`src/rtl/fifo_stream_reader_pkg.sv`:
```
// rtl/fifo_stream_reader_pkg.sv - shared FIFO status type, skid-buffer states and helpers
package fifo_stream_reader_pkg;

   typedef struct packed {
      logic full;
      logic empty;
   } fill_status_t;

   localparam logic [1:0] BUF_EMPTY = 2'd0;
   localparam logic [1:0] BUF_ONE   = 2'd1;
   localparam logic [1:0] BUF_TWO   = 2'd2;

   // A burst of one word still needs a 1-bit counter to keep the vector legal.
   function automatic int burst_cnt_width(input int burst_len);
      return (burst_len > 1) ? $clog2(burst_len) : 1;
   endfunction

endpackage

```
`src/rtl/fifo_connect_if.sv`:
```
// rtl/fifo_connect_if.sv - fifoConnect interface between a fifo and its reader/writer
interface fifoConnect
   import fifo_stream_reader_pkg::*;
#(
   parameter int WIDTH = 32,
   parameter int DEPTH = 32
);
   localparam int LEVEL_W = $clog2(DEPTH + 1);

   logic               read;
   logic               write;
   logic [WIDTH-1:0]   datain;
   logic [WIDTH-1:0]   dataout;
   fill_status_t       fillStatus;
   logic [LEVEL_W-1:0] fillLevel;

   modport reader (
      output read,
      output write,
      output datain,
      input  dataout,
      input  fillStatus
   );

   modport fifo (
      input  read,
      input  write,
      input  datain,
      output dataout,
      output fillStatus,
      output fillLevel
   );

endinterface

```
`src/rtl/fifo_stream_reader_skid_buffer_2.sv`:
```
// rtl/fifo_stream_reader_skid_buffer_2.sv - 2-entry register skid buffer with push/pop and occupancy
module skid_buffer_2
   import fifo_stream_reader_pkg::*;
#(
   parameter int WIDTH = 32
) (
   input  logic             clk,
   input  logic             reset_n,
   input  logic             push,
   input  logic [WIDTH-1:0] push_data,
   input  logic             pop,
   output logic [WIDTH-1:0] head_data,
   output logic [1:0]       occ,
   output logic             valid
);

   logic [1:0]       state;
   logic [WIDTH-1:0] head_q;
   logic [WIDTH-1:0] tail_q;

   // Head is only rewritten on a pop or into an empty buffer, so it holds while stalled.
   always_ff @(posedge clk or negedge reset_n) begin
      if (!reset_n) begin
         state  <= BUF_EMPTY;
         head_q <= '0;
         tail_q <= '0;
      end else begin
         case (state)
            BUF_EMPTY: begin
               if (push) begin
                  head_q <= push_data;
                  state  <= BUF_ONE;
               end
            end
            BUF_ONE: begin
               case ({push, pop})
                  2'b10: begin
                     tail_q <= push_data;
                     state  <= BUF_TWO;
                  end
                  2'b01: state <= BUF_EMPTY;
                  2'b11: head_q <= push_data;
                  default: ;
               endcase
            end
            BUF_TWO: begin
               if (pop) begin
                  head_q <= tail_q;
                  if (push) begin
                     tail_q <= push_data;
                  end else begin
                     state <= BUF_ONE;
                  end
               end
            end
            default: state <= BUF_EMPTY;
         endcase
      end
   end

   assign head_data = head_q;
   assign occ       = state;
   assign valid     = (state != BUF_EMPTY);

endmodule

```
`src/rtl/fifo_stream_reader.sv`:
```
// rtl/fifo_stream_reader.sv - fifo reader to valid/ready stream; FIFO_READER_BURST_EN enables m_last
module fifo_stream_reader
   import fifo_stream_reader_pkg::*;
#(
   parameter int WIDTH     = 32,
   parameter int DEPTH     = 32,
   parameter int BURST_LEN = 16
) (
   input  logic             clk,
   input  logic             reset_n,
   input  logic             enable,
   fifoConnect.reader       link,
   output logic             m_valid,
   input  logic             m_ready,
   output logic [WIDTH-1:0] m_data,
   output logic             m_last,
   output logic [31:0]      words_out
);

   localparam int FIFO_DEPTH = DEPTH;

   logic       inflight;
   logic       pop;
   logic       read_issue;
   logic [1:0] occ;
   logic [1:0] level;
   logic [1:0] level_after_pop;

   assign pop             = m_valid && m_ready;
   assign level           = occ + {1'b0, inflight};
   assign level_after_pop = level - {1'b0, pop};

   // Counting the in-flight word against the buffer keeps occ + inflight <= 2.
   assign read_issue = reset_n && enable && !link.fillStatus.empty
                       && (level_after_pop < 2'd2) && (FIFO_DEPTH > 0);

   assign link.read   = read_issue;
   assign link.write  = 1'b0;
   assign link.datain = '0;

   always_ff @(posedge clk or negedge reset_n) begin
      if (!reset_n) begin
         inflight <= 1'b0;
      end else begin
         inflight <= read_issue;
      end
   end

   skid_buffer_2 #(
      .WIDTH(WIDTH)
   ) u_skid (
      .clk       (clk),
      .reset_n   (reset_n),
      .push      (inflight),
      .push_data (link.dataout),
      .pop       (pop),
      .head_data (m_data),
      .occ       (occ),
      .valid     (m_valid)
   );

   always_ff @(posedge clk or negedge reset_n) begin
      if (!reset_n) begin
         words_out <= '0;
      end else if (pop) begin
         words_out <= words_out + 32'd1;
      end
   end

`ifdef FIFO_READER_BURST_EN
   localparam int              CNT_W    = burst_cnt_width(BURST_LEN);
   localparam logic [CNT_W-1:0] LAST_IDX = CNT_W'(BURST_LEN - 1);

   logic [CNT_W-1:0] burst_cnt;

   always_ff @(posedge clk or negedge reset_n) begin
      if (!reset_n) begin
         burst_cnt <= '0;
      end else if (pop) begin
         if (burst_cnt == LAST_IDX) begin
            burst_cnt <= '0;
         end else begin
            burst_cnt <= burst_cnt + 1'b1;
         end
      end
   end

   assign m_last = m_valid && (burst_cnt == LAST_IDX);
`else
   localparam int UNUSED_BURST_LEN = BURST_LEN;

   assign m_last = (UNUSED_BURST_LEN < 0) && m_valid;
`endif

endmodule

```
`src/flat_wrapper.sv`:
```
// flat-port wrapper written by rule: the top's interface ports become plain ports
module fifo_stream_reader_flat import fifo_stream_reader_pkg::*;
#(
   parameter int WIDTH     = 32,
   parameter int DEPTH     = 32,
   parameter int BURST_LEN = 16
)
  (clk, reset_n, enable, m_valid, m_ready, m_data, m_last, words_out, link_read, link_write, link_datain, link_dataout, link_fillStatus);
  fifoConnect #(.WIDTH(WIDTH), .DEPTH(DEPTH)) link_i ();
  input  logic clk;
  input  logic reset_n;
  input  logic enable;
  output logic m_valid;
  input  logic m_ready;
  output logic [WIDTH-1:0] m_data;
  output logic m_last;
  output logic [31:0] words_out;
  output wire logic [$bits(link_i.read)-1:0] link_read;
  output wire logic [$bits(link_i.write)-1:0] link_write;
  output wire logic [$bits(link_i.datain)-1:0] link_datain;
  input wire logic [$bits(link_i.dataout)-1:0] link_dataout;
  input wire logic [$bits(link_i.fillStatus)-1:0] link_fillStatus;
  assign link_read = link_i.read;
  assign link_write = link_i.write;
  assign link_datain = link_i.datain;
  assign link_i.dataout = link_dataout;
  assign link_i.fillStatus = link_fillStatus;
  fifo_stream_reader #(.WIDTH(WIDTH), .DEPTH(DEPTH), .BURST_LEN(BURST_LEN)) u_core (.clk(clk), .reset_n(reset_n), .enable(enable), .link(link_i), .m_valid(m_valid), .m_ready(m_ready), .m_data(m_data), .m_last(m_last), .words_out(words_out));
endmodule
```
`config.mk`:
```
export PLATFORM = ihp-sg13g2
export DESIGN_NAME = fifo_stream_reader_flat
export DESIGN_NICKNAME = d
export VERILOG_FILES = /design/src/rtl/fifo_stream_reader_pkg.sv /design/src/rtl/fifo_connect_if.sv /design/src/rtl/fifo_stream_reader_skid_buffer_2.sv /design/src/rtl/fifo_stream_reader.sv /design/src/flat_wrapper.sv
export SDC_FILE = /design/constraint.sdc
export NUM_CORES = 1
export LEC_CHECK = 0
export BUFFER_PORTS_ARGS = -buffer_cell sg13g2_buf_2
export CORE_UTILIZATION = 45
export CTS_BUF_LIST = sg13g2_buf_8 sg13g2_buf_16
export DETAILED_ROUTE_END_ITERATION = 12
export PLACE_DENSITY = 0.67
export SKIP_CTS_REPAIR_TIMING = 1
export SLEW_MARGIN = 40
export SYNTH_ARGS = -nofsm -noshare
export SYNTH_HDL_FRONTEND = slang
export SYNTH_SLANG_ARGS = --single-unit
```
`constraint.sdc`:
```
create_clock -name clk -period 1.82 [get_ports clk]
set_clock_uncertainty 0.2 [all_clocks]
set_input_delay 0.364 -clock clk [delete_from_list [all_inputs] [get_ports clk]]
set_output_delay 0.364 -clock clk [all_outputs]
set_load 0.005 [all_outputs]
```
==> results of run 1 <==
-- metrics by stage --
stage	util	power (W)	hold slack (ps)
3_3_place_gp	0.5242	0.004435	70.63
3_5_place_dp	0.5242	0.004470	76.04
2_1_floorplan	-	0.004096	68.08
4_1_cts	0.5705	0.006486	42.68
5_1_grt	0.5705	0.006666	47.22
6_report	0.5705	0.006426	57.44
-- report_power, final --
group,switching (W),internal (W)
sequential,0.000182,0.00361
clock,0.000654,0.00134
combinational,0.000288,0.000352
total,0.00112,0.00530
-- final cells by class --
| cell class | count | area [um2] | area share |
|---|---|---|---|
| inverter | 5 | 27.22 | 0.002693 |
| timing repair buffer | 157 | 1337 | 0.1323 |
| clock inverter | 13 | 70.76 | 0.007001 |
| multi-input combinational | 263 | 2827 | 0.2797 |
| tie | 34 | 246.8 | 0.02441 |
| clock buffer | 17 | 749.3 | 0.07413 |
| sequential | 99 | 4850 | 0.4798 |
-- cell usage in the layout, fill, tap and decap left out --
cell      Yosys  final
a21oi_1      37     37
and2_1       36     36
and3_1        3      3
and4_1        3      3
buf_1        51     48
buf_16        0     16
buf_2         0    109
buf_8         2      1
dfrbpq_1     99     99
inv_1         5     18
mux2_1       32     32
nand2_1      44     44
nand2b_1      1      1
nand3_1      10     10
nand3b_1      1      1
nand4_1       8      8
nor2_1        8      8
nor2b_1       2      2
nor3_1        5      5
nor3_2        1      1
nor4_2        1      1
o21ai_1      38     38
or4_1         1      1
tielo         1     34
xnor2_1      21     21
xor2_1       11     11
-- logic make-up after synthesis --
kind of cell	after synthesis	share of synthesized area
other	1	0.0008913
muxes	32	0.07130
DFF	99	0.5956
buffers and inverters	59	0.05637
xor gates and xnor gates	32	0.05704
AOI/OAI and AO/OA	75	0.08356
and+or+nand+nor	124	0.1352
-- sequential cells by signal, indices dropped and copies added, names as in the netlist --
signal                   flops
u_core.u_skid.head_data     32
u_core.u_skid.tail_q        32
u_core.u_skid.occ            2
u_core.inflight              1
u_core.words_out            32
-- worst max-delay path: stages, from the launching register on --
cell      delay, ps
dfrbpq_1        200
buf_1           150
inv_1           100
o21ai_1         120
a21oi_1         110
buf_2           100
-- worst max-delay path by stage --
stage,endpoint,slack (ps),depth (start not counted)
after global routing,u_core.words_out[16]$_DFFE_PN0P_,90,5
after CTS,link_read,200,5
final,link_read,200,5
after detailed placement,u_core.words_out[22]$_DFFE_PN0P_,80,6
after global placement,u_core.words_out[31]$_DFFE_PN0P_,100,6
after floorplan,u_core.words_out[31]$_DFFE_PN0P_,270,6
-- layer usage --
layer / wire length, um / GRT usage / vias up
Metal4: 77 / 0 / 0
Metal5: 0 / 0 / -
Metal2: 8113 / 0.1825 / 1494
Metal3: 7093 / 0.1183 / 18
Metal1: - / - / 1757
==> results.sh, run 1 <==
export IMPL_status="complete, but fails checks"
export IMPL_violations="fanout limit"
export IMPL_power_leakage_nw=542.4
export IMPL_layout_drive_gt1_share=0.2177
export IMPL_worstPathArrival_ps=1050
export IMPL_setup_slack_ps=202.6
export IMPL_clock_latency_ps=300
export IMPL_cts_tree="built"
export IMPL_hold_path_class="in2reg"
export IMPL_min_from="enable"
export IMPL_wl_per_cell_um=25.99
export IMPL_grt_max_degree=17
export IMPL_synth_cell_type_count=25
export IMPL_instances_no_fill=588
export IMPL_die_y_um=169.5
export IMPL_ctsRootBufferMaster="buf_8"
export IMPL_synth_seq_cells=99
export IMPL_drv_fanout=1
export IMPL_core_um2=17720
export IMPL_detail_route_antenna_nets=0
export IMPL_crit_type="reg2out"
export IMPL_hold_depth=3
export IMPL_fin_crit_sh=0.8887
export IMPL_worstMarginPinSlew_ps=347.3
export IMPL_netlist_area_um2=8143
export IMPL_ys_warn_count=1
export IMPL_fin_nets=615
export IMPL_synthTopCellsByArea="dfrbpq_1, mux2_1, buf_1"
export IMPL_post_dp_cell_area_um2=9288
export IMPL_r2r_setup_slack_ps=250
export IMPL_synth_common_cells="dfrbpq_1, buf_1, nand2_1"
export IMPL_ir_worst_vdd_uv=6409
export IMPL_power_density_nw_per_um2=635.7
export IMPL_drc_errors=0
export IMPL_final_area_um2=10110
export IMPL_cts_sinks=99
export IMPL_grt_antenna_before_repair=0
export IMPL_hold_path_end="u_core.inflight$_DFF_PN0_"
export IMPL_wl_um=15290
export IMPL_start_kind="register"
export IMPL_maxSlewHeadroom=0.8615
export IMPL_end_kind="output pin"
export IMPL_drt_iter0_markers=147
export IMPL_fillerInstances=938
export IMPL_rows=35
export IMPL_avgSynthCellArea_um2=19.30
export IMPL_vias_per_cell=5.560
export IMPL_postSynth_topFlopCell="dfrbpq_1"
export IMPL_cp_max_fo=7
export IMPL_setup_viol_count_final=0
export IMPL_dp_slack_ps=75.36
export IMPL_dpl_cell_count=558
export IMPL_gp_congestion=0.5518
export IMPL_grt_usage=0.07346
export IMPL_first_pass_iters=4
export IMPL_cts_path_max_buffers=2
export IMPL_vias=3269
export IMPL_synthToLayoutAreaGrowth_pct=24.13
export IMPL_synthCells=422
export IMPL_hold_violations=0
export IMPL_insertedDiodeCount=0
export IMPL_required_ps=1260
export IMPL_clkSlewWorstSetupHoldPaths_ps=30
export IMPL_drv_cap=0
export IMPL_yosysMostFrequentCell="dfrbpq_1"
export IMPL_critPathLaunch="u_core.u_skid.occ[1]$_DFFE_PN0P_"
export IMPL_synth_top_area_frac=0.5956
export IMPL_r2r_end="u_core.words_out[31]$_DFFE_PN0P_"
export IMPL_die_w_um=169.5
export IMPL_io_buffers=102
export IMPL_nWellTaps=0
export IMPL_htreeDepth=4
export IMPL_grt_pass1_wl_um=24110
export IMPL_place_hpwl_um=11990
export IMPL_r2r_start="u_core.words_out[4]$_DFFE_PN0P_"
export IMPL_reg2regPathDepth=5
export IMPL_ys_seq_area_frac=0.5956
export IMPL_io_pins=138
export IMPL_grt_pass1_vias=3570
export IMPL_fmax_mhz=618.3
export IMPL_setup_tns_ps=0
export IMPL_numCtsBuffers=17
export IMPL_slew_viol_final=0
export IMPL_rsz0062_at_grt="no"
export IMPL_fin_crit_ps=1617
export IMPL_start_util=0.4596
export IMPL_dieArea_um2=28740
export IMPL_synth_top_cell_by_area="dfrbpq_1"
export IMPL_grt_overflow=0
No activity file was read; power rests on OpenSTA's default activity.
==> run 2: changes to the inputs <==
Settings changed: CORE_UTILIZATION 45 to 53, PLACE_DENSITY 0.67 to 0.78.
==> results.sh, run 2 (synthesized netlist as in run 1, its figures left out) <==
export IMPL_metal2_length_um=8773
export IMPL_rows=32
export IMPL_worstMarginPinSlew_ps=314.4
export IMPL_drv_cap=0
export IMPL_worstPathArrival_ps=1120
export IMPL_vias=3281
export IMPL_routed_wl_metal4_um=216
export IMPL_wl_um=15400
export IMPL_place_hpwl_um=11800
export IMPL_comb_power_share=0.099
export IMPL_power_leakage_nw=372.0
export IMPL_layout_drive_gt1_share=0.2151
export IMPL_layout_commonest_cell="buf_2"
export IMPL_internal_power_w=0.005299
export IMPL_ir_worst_vdd_uv=5174
export IMPL_fin_nets=608
export IMPL_end_kind="output pin"
export IMPL_first_pass_iters=4
export IMPL_detail_route_antenna_nets=0
export IMPL_gp_congestion=0.5410
export IMPL_grt_pass1_vias=3471
export IMPL_seq_power_share=0.591
export IMPL_drt_iter0_markers=161
export IMPL_numCtsBuffers=17
export IMPL_cts_path_max_buffers=2
export IMPL_vias_per_cell=5.647
export IMPL_fin_crit_ps=1682
export IMPL_io_pins=138
export IMPL_maxSlewHeadroom=0.8746
export IMPL_swShare=0.1754
export IMPL_required_ps=1260
export IMPL_grt_antenna_before_repair=0
export IMPL_cp_max_fo=6
export IMPL_core_um2=14920
export IMPL_drc_errors=0
export IMPL_start_util=0.5457
export IMPL_grt_overflow=0
export IMPL_cp_cell_sequence="buf_1 -> inv_1 -> o21ai_1 -> a21oi_1 -> buf_2"
export IMPL_fmax_mhz=594.5
export IMPL_mostFrequentLayoutCells="buf_2, dfrbpq_1, nand2_1, buf_1, o21ai_1"
export IMPL_dieArea_um2=25270
export IMPL_crit_type="reg2out"
export IMPL_violations="fanout limit"
export IMPL_grt_max_degree=17
export IMPL_cts_tree="built"
export IMPL_io_buffers=102
export IMPL_cpPeakStageDelay_ps=220
export IMPL_die_y_um=159.0
export IMPL_cp_slowest_cell="dfrbpq_1"
export IMPL_instances_no_fill=581
export IMPL_status="complete, but fails checks"
export IMPL_cts_sinks=99
export IMPL_grt_pass1_wl_um=24180
export IMPL_ctsRootBufferMaster="buf_8"
export IMPL_grt_usage=0.08367
export IMPL_synthToLayoutAreaGrowth_pct=23.44
export IMPL_clock_latency_ps=300
export IMPL_power_density_nw_per_um2=639.4
export IMPL_die_w_um=159.0
export IMPL_insertedDiodeCount=0
export IMPL_metal3_length_um=6407
export IMPL_dpl_cell_count=551
export IMPL_setup_viol_count_final=0
export IMPL_rsz0062_at_grt="no"
export IMPL_hold_violations=0
export IMPL_fin_crit_sh=0.9242
export IMPL_setup_tns_ps=0
export IMPL_nWellTaps=0
export IMPL_drv_fanout=1
export IMPL_slew_viol_final=0
export IMPL_hold_path_class="in2reg"
export IMPL_wl_per_cell_um=26.50
export IMPL_netSwitchingPower_w=0.001128
export IMPL_p_clk_frac=0.310
export IMPL_start_kind="register"
export IMPL_clkSlewWorstSetupHoldPaths_ps=30
export IMPL_htreeDepth=4
run 2: final timing paths:
check,from,end,slack [ps],cells after the start
max in group asynchronous,reset_n,u_core.u_skid.tail_q[22]$_DFFE_PN0P_,720,4
min reg2reg,u_core.words_out[31]$_DFFE_PN0P_,u_core.words_out[31]$_DFFE_PN0P_,80,1
min,enable,u_core.inflight$_DFF_PN0_,50,3
max,u_core.u_skid.occ[1]$_DFFE_PN0P_,link_read,140,5
max reg2reg,u_core.words_out[8]$_DFFE_PN0P_,u_core.words_out[22]$_DFFE_PN0P_,170,5
min in group asynchronous,reset_n,u_core.u_skid.head_data[17]$_DFFE_PN0P_,130,1
run 2: area by class of cell:
class                   instances  area (um2)
clock inverters                13       70.76
multi-input cells             263        2827
repair buffers                150        1281
tie cells                      34       246.8
inverters                       5       27.22
clock buffers                  17       749.3
flip-flops and latches         99        4850
fillers                       711        4870
run 2: metrics by stage:
stage / total power (W) / hold WS (ps) / instance area (um2) / utilization / worst slack, ps
3_3_place_gp: 0.004424 / 72.66 / 9232 / 0.6187 / 97.94
5_1_grt: 0.006656 / 40.25 / 10050 / 0.6736 / 27.61
4_1_cts: 0.006469 / 45.46 / 10050 / 0.6736 / 142.4
2_1_floorplan: 0.004096 / 68.08 / 8383 / - / 270.1
6_report: 0.006427 / 48.43 / 10050 / 0.6736 / 137.9
3_5_place_dp: 0.004462 / 74.65 / 9232 / 0.6187 / 22.12
run 2: power by group through the flow:
stage	registers (W)	logic [W]	clock network [W]
after floorplan	0.00378	0.000316	0
after global placement	0.00380	0.000619	0
after detailed placement	0.00382	0.000640	0
after CTS	0.00380	0.000648	0.00202
after global routing	0.00384	0.000716	0.00210
final	0.00380	0.000638	0.00199
run 2: worst max-delay path: cells and delay by family, from the launching register on:
kind,cells,cell delay (ps)
AO/OA/AOI/OAI,2,270
buffers and inverters,3,340
flip-flops,1,220
run 2: layer usage:
| layer | GRT usage | share of wire |
|---|---|---|
| Metal5 | 0 | 0 |
| Metal3 | 0.1209 | 0.42 |
| Metal2 | 0.2268 | 0.57 |
| Metal4 | 0 | 0.014 |
==> run 3: changes to the inputs <==
Settings changed: ABC_CLOCK_PERIOD_IN_PS set to 1900, CELL_PAD_IN_SITES_DETAIL_PLACEMENT set to 0, CELL_PAD_IN_SITES_GLOBAL_PLACEMENT set to 1, CORE_UTILIZATION 53 to 42, PLACE_DENSITY 0.78 to 0.77.
Clock period 1.82 ns to 1.9 ns, I/O delays scaled along.
==> results.sh, run 3 (synthesized netlist as in run 1, its figures left out) <==
export IMPL_hold_violations=0
export IMPL_cpMostUsedCell="buf_1"
export IMPL_required_ps=1860
export IMPL_holdWs_ps=68.87
export IMPL_dp_slack_ps=116.1
export IMPL_die_w_um=174.2
export IMPL_worst_path_stages=7
export IMPL_cp_num_buf_inv=3
export IMPL_end_kind="register"
export IMPL_grt_pass1_vias=3593
export IMPL_setup_tns_ps=0
export IMPL_insertedDiodeCount=0
export IMPL_nWellTaps=0
export IMPL_fin_nets=609
export IMPL_cts_sinks=99
export IMPL_slew_viol_final=0
export IMPL_cp_top_family="simple AND/OR/NAND/NOR gates"
export IMPL_cts_path_max_buffers=2
export IMPL_drv_cap=0
export IMPL_start_kind="register"
export IMPL_layout_commonest_cell="buf_2"
export IMPL_io_pins=138
export IMPL_cp_max_fo=8
export IMPL_hold_path_class="in2reg"
export IMPL_start_util=0.4314
export IMPL_first_pass_iters=4
export IMPL_drv_fanout=1
export IMPL_place_hpwl_um=11700
export IMPL_vias_per_cell=5.527
export IMPL_fin_crit_sh=0.8853
export IMPL_grt_usage=0.06856
export IMPL_violations="fanout limit"
export IMPL_worstMarginPinSlew_ps=462.4
export IMPL_hold_depth=3
export IMPL_clkSlewWorstSetupHoldPaths_ps=30
export IMPL_worstPathArrival_ps=1640
export IMPL_power_density_nw_per_um2=610.4
export IMPL_cts_tree="built"
export IMPL_io_buffers=102
export IMPL_rsz0062_at_grt="no"
export IMPL_wl_per_cell_um=25.89
export IMPL_mostFrequentLayoutCells="buf_2, dfrbpq_1, buf_1, nand2_1, o21ai_1"
export IMPL_die_y_um=174.2
export IMPL_drc_errors=0
export IMPL_setup_viol_count_final=0
export IMPL_rows=36
export IMPL_ir_worst_vdd_uv=8490
export IMPL_cpPeakStageDelay_ps=380
export IMPL_core_um2=18880
export IMPL_detail_route_antenna_nets=0
export IMPL_maxSlewHeadroom=0.8156
export IMPL_grt_max_degree=17
export IMPL_ctsRootBufferMaster="buf_8"
export IMPL_cp_slowest_cell="nor2_1"
export IMPL_vias=3217
export IMPL_wl_um=15070
export IMPL_clock_latency_ps=290
export IMPL_crit_type="reg2reg"
export IMPL_instances_no_fill=582
export IMPL_grt_antenna_before_repair=0
export IMPL_grt_pass1_wl_um=23750
export IMPL_gp_congestion=0.5315
export IMPL_synthToLayoutAreaGrowth_pct=23.57
export IMPL_fmax_mhz=594.5
export IMPL_layout_drive_gt1_share=0.2131
export IMPL_fillerInstances=1022
export IMPL_reg2regPathDepth=7
export IMPL_fin_crit_ps=1682
export IMPL_htreeDepth=4
export IMPL_r2r_setup_slack_ps=220
export IMPL_status="complete, but fails checks"
export IMPL_cp_cell_sequence="buf_1 -> inv_1 -> nor2_1 -> buf_1 -> and2_1 -> a21oi_1 -> o21ai_1"
export IMPL_dpl_cell_count=552
export IMPL_power_leakage_nw=619.0
export IMPL_drt_iter0_markers=138
export IMPL_grt_overflow=0
export IMPL_numCtsBuffers=17
export IMPL_total_power_w=0.006142
export IMPL_dieArea_um2=30360
export IMPL_setup_slack_ps=218.0
## run 3: power breakdown
part	internal, W	switching [W]	total [W]
Clock	0.00128	0.000628	0.00191
Combinational	0.000334	0.000266	0.000600
Sequential	0.00346	0.000172	0.00363
## run 3: worst paths after layout
| path | from | end |
|---|---|---|
| min | enable | u_core.inflight$_DFF_PN0_ |
| min in group asynchronous | reset_n | u_core.u_skid.head_data[24]$_DFFE_PN0P_ |
| max reg2reg | u_core.u_skid.occ[1]$_DFFE_PN0P_ | u_core.u_skid.head_data[22]$_DFFE_PN0P_ |
| max | u_core.u_skid.occ[1]$_DFFE_PN0P_ | u_core.u_skid.head_data[22]$_DFFE_PN0P_ |
| max in group asynchronous | reset_n | u_core.u_skid.head_data[6]$_DFFE_PN0P_ |
| min reg2reg | u_core.u_skid.head_data[3]$_DFFE_PN0P_ | u_core.u_skid.head_data[3]$_DFFE_PN0P_ |
## run 3: metal layers
layer | vias to the layer above | share of wire | wire (um) | global-route usage
Metal2 | 1445 | 0.56 | 8415 | 0.1762
Metal4 | 0 | 0.0050 | 76 | 0
Metal5 | - | 0 | 0 | 0
Metal1 | 1748 | - | - | -
Metal3 | 24 | 0.44 | 6574 | 0.1061
## run 3: area by class of cell
type                    count  area [um2]  share of cell area
repair buffers            151        1292              0.1284
flip-flops and latches     99        4850              0.4820
inverters                   5       27.22            0.002705
clock buffers              17       749.3             0.07447
clock inverters            13       70.76            0.007032
multi-input cells         263        2827              0.2809
tie cells                  34       246.8             0.02452
## run 3: worst min-delay path: stages
cell	delay (ps)
buf_2	60
nand3b_1	40
a21oi_1	40
## run 3: stage by stage
step	instance area [um2]	util
after CTS	10060	0.5331
after global routing	10060	0.5331
after global placement	9243	0.4896
after floorplan	8383	-
after detailed placement	9243	0.4896
final	10060	0.5331
